[config.mk]
export PLATFORM = asap7
export DESIGN_NAME = id_ex_stage_reg
export DESIGN_NICKNAME = d
export VERILOG_FILES = /design/src/rtl/id_ex_stage_reg.sv
export SDC_FILE = /design/constraint.sdc
export NUM_CORES = 1
export LEC_CHECK = 0
export ABC_AREA = 0
export BUFFER_PORTS_ARGS = -buffer_cell BUFx4_ASAP7_75t_R
export CORE_MARGIN = 0.75
export CORE_UTILIZATION = 45
export CORNER = BC
export CTS_CLUSTER_SIZE = 8
export DETAILED_ROUTE_END_ITERATION = 8
export GPL_TIMING_DRIVEN = 0
export PLACE_DENSITY = 0.75
export SETUP_SLACK_MARGIN = 20.0
export SLEW_MARGIN = 25
export SYNTH_ARGS = -nofsm -noshare
export SYNTH_HDL_FRONTEND = slang
export SYNTH_SLANG_ARGS = --single-unit
[constraint.sdc]
# times in ps, capacitances in fF
create_clock -name clk -period 820 [get_ports clk]
set_input_delay 123 -clock clk [delete_from_list [all_inputs] [get_ports clk]]
set_output_delay 123 -clock clk [all_outputs]
set_load 2 [all_outputs]
[src/rtl/id_ex_stage_reg.sv]
// ID/EX pipeline register: captures decoded operands and control for EX.
// Handles load-use bubbles, branch flushes (deferred across a hold), freezes, and hazard counters.
module id_ex_stage_reg #(
   parameter int DATA_W = 32,
   parameter int CNT_W  = 16
) (
   input  logic              clk,
   input  logic              reset,
   input  logic              ID_EX_stall,
   input  logic              ID_EX_flush,
   input  logic              hold,
   input  logic [DATA_W-1:0] IR_IF_ID_out,
   input  logic [DATA_W-1:0] PC_IF_ID_out,
   input  logic [DATA_W-1:0] rs_data_in,
   input  logic [DATA_W-1:0] rt_data_in,
   input  logic [DATA_W-1:0] imm_ext_in,
   input  logic [11:0]       ctrl_in,
   output logic [DATA_W-1:0] IR_ID_EX_out,
   output logic [DATA_W-1:0] PC_ID_EX_out,
   output logic [DATA_W-1:0] rs_data_out,
   output logic [DATA_W-1:0] rt_data_out,
   output logic [DATA_W-1:0] imm_ext_out,
   output logic [11:0]       ctrl_out,
   output logic              MemRead_ID_EX_out,
   output logic              valid_ID_EX_out,
   output logic [CNT_W-1:0]  bubble_count,
   output logic [CNT_W-1:0]  flush_count
);

   localparam logic [CNT_W-1:0] CNT_MAX = '1;

   logic flush_pending;
   logic do_flush;

   // A flush seen during a hold is remembered and applied on the first released edge.
   assign do_flush = ID_EX_flush | flush_pending;

   always_ff @(posedge clk or posedge reset) begin
      if (reset) begin
         IR_ID_EX_out    <= '0;
         PC_ID_EX_out    <= '0;
         rs_data_out     <= '0;
         rt_data_out     <= '0;
         imm_ext_out     <= '0;
         ctrl_out        <= '0;
         valid_ID_EX_out <= 1'b0;
         bubble_count    <= '0;
         flush_count     <= '0;
         flush_pending   <= 1'b0;
      end else if (hold) begin
         if (ID_EX_flush)
            flush_pending <= 1'b1;
      end else if (do_flush) begin
         IR_ID_EX_out    <= '0;
         PC_ID_EX_out    <= '0;
         rs_data_out     <= '0;
         rt_data_out     <= '0;
         imm_ext_out     <= '0;
         ctrl_out        <= '0;
         valid_ID_EX_out <= 1'b0;
         flush_pending   <= 1'b0;
         if (flush_count != CNT_MAX)
            flush_count <= flush_count + 1'b1;
      end else if (ID_EX_stall) begin
         IR_ID_EX_out    <= '0;
         PC_ID_EX_out    <= '0;
         rs_data_out     <= '0;
         rt_data_out     <= '0;
         imm_ext_out     <= '0;
         ctrl_out        <= '0;
         valid_ID_EX_out <= 1'b0;
         if (bubble_count != CNT_MAX)
            bubble_count <= bubble_count + 1'b1;
      end else begin
         IR_ID_EX_out    <= IR_IF_ID_out;
         PC_ID_EX_out    <= PC_IF_ID_out;
         rs_data_out     <= rs_data_in;
         rt_data_out     <= rt_data_in;
         imm_ext_out     <= imm_ext_in;
         ctrl_out        <= ctrl_in;
         valid_ID_EX_out <= 1'b1;
      end
   end

   assign MemRead_ID_EX_out = ctrl_out[10];

endmodule

==> run metrics, run 1 <==
Final Cell Area=around 180 um2; HP Class=register to register; endpoints failing setup=0; Final Non-Filler Cells=between 1000 and 1500; Area after DPL=about 180 um2; ratio of cells with drive above 1 in the final layout=roughly 36%; first-pass GRT wire length=around 4800 um; clk root buf=BUFx4; crit end category=output pin; setup TNS=0 ps; grt peak-use layer=M2; # IOs=roughly 380; Setup CP Type=register to output pin; Core Rows=between 60 and 70; CTS tree=done; vias in the first global route=8987; Final Cycle Share=between 30% and 40%; PortBufs=between 300 and 400; GRT Resource Usage Total=11.46%; Worst path top cell family by delay=flip-flops; Routed Antenna Nets=0; Cells after Synth=approximately 740; Max VDD drop=just under 3000 uV; worst rel slew slack=a little over 70%; leading area contributor after synthesis=DFFASRHQNx1; Critical-path top delay cell=DFFASRHQNx1; FMAX=~3400 MHz; Final Util=roughly two thirds; Slew Limit Fails=0; Post-Syn Area=about 130 um2; GRT M2 Usage=around 25%; clock latency at the later pin of the worst-skew pair=between 70 and 80 ps; largest net degree at the start of global routing=50; Die Height=around 18 um; Pleak=86.14 nW; CP cell instances=INVx1 > BUFx4; final worst slack=529.0 ps; # diodes=0; DRT Wirelength=3204 um; WL/cell=~2.2 um; crit-path max FO=5; top post-synthesis cells by area=DFFASRHQNx1 (62%), AO22x1 (18%), INVx1 (7.4%); die area=roughly 330 um2; Ys Warns=1; Pre-antenna DRT Iters=3; CTS buffer count=29; nets=1540; Placed Cells incl. Taps=1454; clock tree buffer depth=3; area growth from synthesis to layout=45.93%; # DRC=0; Via density=6.429; H-tree level count=1; Setup WS pre-CTS=between 500 and 600 ps; WP buf/inv=2; DR vias=between 9000 and 10000; Synth top area share=62.11%; Final Hold Viols=0; clk_skew=roughly 5.7 ps; Chip Width=18.22 um; startpoint types=register; # Max-Cap Violations=0; dpl hpwl=around 2500 um; average footprint of a synthesized cell=about 0.17 um2; hold_buf cts=0; GRT overflow=0; Post-CTS Resized=0; RSZ-0062 raised after global routing=no; Fill cells=~1400; Critical Path RT=about 700 ps; Max stage delay on crit path=between 50 and 60 ps; initial drt markers=259; core box area=around 270 um2; Tmin final=291.0 ps; M3 Use GR=about a fifth; status=complete, no violations; R2R setup slack=610 ps; CTS clk-pin slew, worst paths=just over 10 ps; pwr/cell area=approximately 4700 mW/mm2; actual slew at the worst max-slew pin=between 80 and 90 ps; post-CTS setup buffers=0; Netlist cell types=28; Worst EP arrival=approximately 170 ps; routability congestion estimate=roughly 0.56; clk sinks=just over 200; sequential cell area fraction in the yosys report=about 62%; Initial Util=roughly 46%; Yosys reg bits=roughly 200; M4 Use GR=under 10%
==> flip-flops by register name (all words and copies together) (netlist names), 12 cells and up <==
| register | count |
|---|---|
| rs_data_out | 32 |
| ctrl_out | 12 |
| flush_count | 16 |
| IR_ID_EX_out | 32 |
| PC_ID_EX_out | 32 |
| imm_ext_out | 32 |
| bubble_count | 16 |
| rt_data_out | 32 |
==> stage by stage <==
stage | hold WS (ps) | power, mW
final | 40.81 | 0.8540
after global routing | 41.51 | 0.8846
after CTS | 40.32 | 0.8585
after detailed placement | 39.64 | 0.5776
after global placement | 39.55 | 0.5764
after floorplan | 37.80 | 0.4664
==> synthesized netlist by cell type, drive strengths merged <==
library cell,n
AND2,2
AND3,2
AND4,6
AND5,4
AO21,3
AO211,1
AO22,172
AOI21,3
AOI22,2
BUF,44
DFFASRHQN,206
INV,212
NAND2,3
NOR2,8
NOR3,3
OA21,9
OA211,3
OA31,1
OAI21,1
OR2,4
OR3,11
OR4,11
OR5,10
TIEHI,1
XNOR2,20
==> final cells by class <==
cell class	count	area [um2]	share of cell area (%)
tie	206	9.010	4.911
timing repair buffer	385	40.17	21.89
tap	122	3.558	1.939
sequential	206	78.09	42.56
buffer	44	3.222	1.756
clock buffer	30	5.030	2.741
multi-input combinational	279	35.11	19.13
inverter	212	9.302	5.070
==> cell families after synthesis <==
logic type                count (synthesis)  synth area share, %
AOI/OAI and AO/OA                       195                20.13
xor gates and xnor gates                 20                2.609
buffers and inverters                   256                9.937
DFF                                     206                62.11
other                                     1              0.03479
and+or+nand+nor                          64                5.183
==> per-layer routing <==
| metal | routed length [um] | vias up |
|---|---|---|
| M7 | 0 | - |
| M6 | 0 | 6 |
| M5 | 265 | 6 |
| M4 | 520 | 229 |
| M3 | 1368 | 795 |
| M2 | 1049 | 5045 |
| M1 | - | 3460 |
==> worst reg2reg max path: cells and delay by family (launching register included) <==
kind / cells / stage delay, ps
DFF: 1 / 56
xor gates and xnor gates: 1 / 20
buffers and inverters: 1 / 19
and+or+nand+nor: 3 / 100
==> where the power goes <==
part / switching, mW / internal (mW)
Sequential: 0.0276 / 0.300
Combinational: 0.111 / 0.134
Clock: 0.124 / 0.158
==> path summary, 6_finish.rpt <==
| kind | to | from | cells after the start |
|---|---|---|---|
| worst max-delay path | bubble_count[5] | bubble_count[5]$_DFFE_PP0P_ | 2 |
| worst min-delay path | bubble_count[15]$_DFFE_PP0P_ | bubble_count[15]$_DFFE_PP0P_ | 1 |
| worst max register to register | flush_count[4]$_DFFE_PP0P_ | flush_count[0]$_DFFE_PP0P_ | 5 |
| worst min register to register | bubble_count[15]$_DFFE_PP0P_ | bubble_count[15]$_DFFE_PP0P_ | 1 |
| max in group asynchronous | rs_data_out[26]$_DFFE_PP0N_ | reset | 4 |
| min in group asynchronous | imm_ext_out[5]$_DFFE_PP0N_ | reset | 2 |
==> cell usage in the layout (no fill, tap or decap), types with 3 or more instances in the layout <==
cell,instances
INVx1,211
OA21x2,9
NOR2x1,8
AOI21x1,3
XNOR2x2,15
BUFx8,27
AND4x1,6
AO21x1,3
BUFx2,43
OA211x2,3
AND5x1,4
AO22x1,172
XNOR2x1,5
NOR3x1,3
OR2x2,4
NAND2x1,3
TIEHIx1,206
OR5x1,10
BUFx4,384
BUFx16f,4
OR4x1,11
OR3x1,10
DFFASRHQNx1,206
No activity file was read; power rests on OpenSTA's default activity.
==> inputs of run 2 (changes only) <==
PLACE_DENSITY = 0.77   (was 0.75)
clock period = 235 ps   (was 820 ps; I/O delays follow)
==> run metrics, run 2 (synthesis results as in run 1) <==
setup TNS=0 ps; clk root buf=BUFx4; vias in the first global route=10900; crit end category=register; Area after DPL=177.9 um2; area growth from synthesis to layout=65.80%; Final Util=roughly 76%; post-CTS setup buffers=0; Initial Util=45.75%; # IOs=around 380; CTS clk-pin slew, worst paths=between 10 and 15 ps; commonest non-fill, non-tap cell in the layout=BUFx2; GRT Resource Usage Total=13.29%; Final Cell Area=about 210 um2; actual slew at the worst max-slew pin=214.2 ps; Pleak=roughly 100 nW; initial drt markers=366; HP Class=input pin to register; Critical Path RT=291 ps; Tmin final=around 210 ps; final worst slack=~24 ps; Max VDD drop=between 10000 and 15000 uV; DRT Wirelength=3933 um; clock tree buffer depth=3; status=complete, no violations; M4 wire len=roughly 630 um; Critical-path top delay cell=DFFASRHQNx1; Chip Width=~18 um; WL/cell=~2.1 um; CTS tree=done; FMAX=around 4700 MHz; endpoints failing setup=0; ratio of cells with drive above 1 in the final layout=a little under 50%; Core Rows=between 60 and 70; Routed Antenna Nets=0; most frequent cells in the layout=BUFx2 (394), BUFx4 (384), INVx1 (211), DFFASRHQNx1 (206), TIEHIx1 (206); pwr/cell area=around 15000 mW/mm2; Max stage delay on crit path=roughly 57 ps; Final Hold Viols=0; startpoint types=register; # DRC=0; M3 wire length=a little under 2000 um; max layer used=M5; Fill cells=roughly 1100; crit-path max FO=7; RSZ-0062 raised after global routing=no; clk_skew=around 5.5 ps; CP cell instances=OR5x1 > BUFx3 > OR5x1 > AND4x1 > XNOR2x2; nets=between 1500 and 2000; first-pass GRT wire length=between 5000 and 6000 um; dpl hpwl=around 2500 um; Setup CP Type=register to register; Die Height=between 15 and 20 um; routability congestion estimate=0.5618; # diodes=0; Setup WS pre-CTS=27.46 ps; worst rel slew slack=between 30% and 40%; Final Cycle Share=~90%; largest net degree at the start of global routing=84; Worst EP arrival=around 270 ps; GRT overflow=0; Slew Limit Fails=0; Post-CTS Resized=0; Pre-antenna DRT Iters=4; Via density=about 6.4; H-tree level count=1; PortBufs=~380; # Max-Cap Violations=0; M2 wire length=1126 um; core box area=roughly 270 um2; die area=between 300 and 400 um2; CP dominant cell by count=OR5x1; CTS buffer count=29; Worst path top cell family by delay=simple AND/OR/NAND/NOR gates; clock latency at the later pin of the worst-skew pair=roughly 72 ps; WP buf/inv=1; clk sinks=roughly 210; DR vias=11660
-- run 2: area by class of cell --
| class | count | area (um2) | area share, % |
|---|---|---|---|
| sequential | 206 | 78.09 | 37.46 |
| timing repair buffer | 734 | 65.11 | 31.23 |
| multi-input combinational | 279 | 35.11 | 16.84 |
| inverter | 212 | 9.346 | 4.483 |
| tie | 206 | 9.010 | 4.322 |
| clock buffer | 30 | 5.030 | 2.413 |
| tap | 122 | 3.558 | 1.706 |
| buffer | 44 | 3.222 | 1.546 |
-- run 2: timing repair --
item	CTS	global route
hold buffers	298	53
endpoints found under the hold margin	218	28
endpoints found under the setup margin	0	0
-- run 2: worst paths after layout --
path	from	to	slack [ps]	cells past startpoint
setup / recovery	flush_count[0]$_DFFE_PP0P_	flush_count[4]$_DFFE_PP0P_	24	5
setup reg to reg	flush_count[0]$_DFFE_PP0P_	flush_count[4]$_DFFE_PP0P_	24	5
hold reg to reg	bubble_count[15]$_DFFE_PP0P_	bubble_count[15]$_DFFE_PP0P_	41	1
hold / removal	imm_ext_in[17]	imm_ext_out[17]$_DFFE_PP0N_	4	4
max in group asynchronous	reset	PC_ID_EX_out[16]$_DFFE_PP0N_	119	5
min in group asynchronous	reset	PC_ID_EX_out[20]$_DFFE_PP0N_	7	4
-- run 2: per-stage QoR --
| stage | hold slack, ps | power (mW) | std cells |
|---|---|---|---|
| floorplan | 37.20 | 1.622 | 947 |
| global placement | 39.48 | 2.003 | 1450 |
| detailed placement | 40.00 | 2.012 | 1452 |
| CTS | -19.78 | 3.102 | 1780 |
| global route | 0.03140 | 3.230 | 1833 |
| finish | 4.194 | 3.132 | 1833 |
-- run 2: power breakdown --
| part | internal, mW | switching (mW) | total [mW] |
|---|---|---|---|
| registers | 1.05 | 0.0993 | 1.15 |
| logic | 0.562 | 0.435 | 0.997 |
| clock network | 0.550 | 0.439 | 0.989 |
-- run 2: routing by layer --
| metal | GRT usage [%] | vias up |
|---|---|---|
| M5 | 4.039 | 0 |
| M3 | 28.19 | 1124 |
| M1 | - | 4159 |
| M4 | 5.590 | 232 |
| M7 | 0 | - |
| M2 | 27.68 | 6147 |
| M6 | 0 | 0 |
-- run 2: worst register-to-register path, delay by kind of cell (launching register included) --
kind / cells / stage delay, ps
DFF: 1 / 57
xor gates and xnor gates: 1 / 21
buffers and inverters: 1 / 19
and+or+nand+nor: 3 / 100
==> inputs of run 3 (changes only) <==
PLACE_DENSITY = 0.89   (was 0.77)
==> run metrics, run 3 (synthesis results as in run 1) <==
status=complete, no violations; Combinational Power Share=around a third; DRT Wirelength=roughly 4500 um; clk root buf=BUFx4; actual slew at the worst max-slew pin=between 150 and 200 ps; Initial Util=45.75%; pwr/cell area=15180 mW/mm2; ratio of cells with drive above 1 in the final layout=about 49%; switch share=a little under a third; # DRC=0; Final Hold Viols=0; Worst EP arrival=267 ps; Final Cell Area=208.4 um2; routability congestion estimate=~0.57; Pleak=approximately 100 nW; hold wc startpoint=rs_data_in[11]; die area=approximately 330 um2; FF-to-FF Start=flush_count[0]$_DFFE_PP0P_; crit end category=register; Critical Path RT=between 200 and 300 ps; clock latency at the later pin of the worst-skew pair=~73 ps; GRT Resource Usage Total=roughly 15%; area growth from synthesis to layout=65.75%; Overall Power=approximately 3.2 mW; R2R depth=5; CTS buffer count=29; H-tree level count=1; clk_skew=around 5.4 ps; startpoint types=register; worst rel slew slack=roughly half; Via density=6.757; RR Endpoint=flush_count[12]$_DFFE_PP0P_; first-pass GRT wire length=between 6000 and 7000 um; CTS tree=done; # diodes=0; Slew Limit Fails=0; dpl hpwl=2548 um; Critical-path top delay cell=DFFASRHQNx1; Chip Width=18.22 um; Hold Path Depth=4; setup TNS=0 ps; NetSw=roughly 1.0 mW; FMAX=4777 MHz; Core Rows=slightly above 60; Cell Int Power=roughly 2.2 mW; GRT overflow=0; CP cell instances=OR5x1 > BUFx3 > OR3x1 > OR4x1 > XNOR2x1; largest net degree at the start of global routing=74; nets=about 1900; Die Height=18.22 um; # IOs=roughly 380; Final Util=75.83%; hold endpoint=rs_data_out[11]$_DFFE_PP0N_; PortBufs=~380; Max VDD drop=11140 uV; post-CTS setup buffers=0; commonest non-fill, non-tap cell in the layout=BUFx2; core box area=274.8 um2; Setup CP Type=register to register; Max stage delay on crit path=57 ps; crit-path max FO=7; Area after DPL=roughly 180 um2; HP Class=input pin to register; # Max-Cap Violations=0; register share of total power=between 30 and 40%; DR vias=about 12000; Pre-antenna DRT Iters=4; initial drt markers=around 230; clk sinks=206; Final Cycle Share=approximately nine tenths; Routed Antenna Nets=0; WP buf/inv=1; WL/cell=between 2 and 2.5 um; R2R setup slack=26 ps; Worst path top cell family by delay=simple AND/OR/NAND/NOR gates; CTS clk-pin slew, worst paths=roughly 11 ps; endpoints failing setup=0; part of the power in the clock network=between 30% and 40%; worst hold slack=~3.4 ps; most frequent cells in the layout=BUFx2 (393), BUFx4 (384), INVx1 (211), DFFASRHQNx1 (206), TIEHIx1 (206); clock tree buffer depth=3; vias in the first global route=approximately 11000; Tmin final=around 210 ps; RSZ-0062 raised after global routing=no
## run 3: routing by layer
metal | vias up | global-route usage [%] | wire length [um]
M7 | - | 0 | 0
M5 | 0 | 4.552 | 268
M3 | 1504 | 32.76 | 2295
M1 | 4157 | - | -
M2 | 6434 | 29.79 | 1208
M4 | 283 | 6.418 | 767
M6 | 0 | 0 | 0
## run 3: worst max path at each step
stage,startpoint,endpoint,cells past startpoint
6_report,flush_count[0]$_DFFE_PP0P_,flush_count[12]$_DFFE_PP0P_,5
5_1_grt,flush_count[0]$_DFFE_PP0P_,flush_count[12]$_DFFE_PP0P_,5
4_1_cts,flush_count[0]$_DFFE_PP0P_,flush_count[12]$_DFFE_PP0P_,5
3_5_place_dp,flush_count[0]$_DFFE_PP0P_,flush_count[4]$_DFFE_PP0P_,5
3_3_place_gp,reset,bubble_count[13]$_DFFE_PP0P_,2
2_1_floorplan,flush_count[0]$_DFFE_PP0P_,flush_count[4]$_DFFE_PP0P_,5
## run 3: tightest hold or removal path, delay by kind of cell
family	cells	cell delay [ps]
compound gates	1	13
buf+inv	3	40
## run 3: timing repair
item / 4_1_cts / 5_1_grt
gates resized for setup: 0 / 0
endpoints found under the hold margin: 240 / 92
hold buffers: 298 / 52
## run 3: cell type report
class,instances,area (um2)
Buffer,44,3.222
Tap cell,122,3.558
Sequential cell,206,78.09
Tie cell,206,9.010
Timing Repair Buffer,733,65.04
Inverter,212,9.346
Multi-Input combinational cell,279,35.11
Fill cell,887,66.41
Clock buffer,30,5.030
## run 3: metrics by stage
stage          worst slack (ps)  cells
2_1_floorplan             40.72    947
3_3_place_gp              15.02   1450
3_5_place_dp              28.69   1452
4_1_cts                   26.96   1780
5_1_grt                   20.70   1832
6_report                  25.68   1832
## run 3: power by group through the flow
| stage | clock network, mW | logic (mW) | registers (mW) |
|---|---|---|---|
| floorplan | 0 | 0.473 | 1.15 |
| global placement | 0 | 0.837 | 1.16 |
| detailed placement | 0 | 0.852 | 1.16 |
| CTS | 0.990 | 0.964 | 1.14 |
| global route | 1.05 | 1.04 | 1.16 |
| finish | 1.01 | 1.01 | 1.15 |
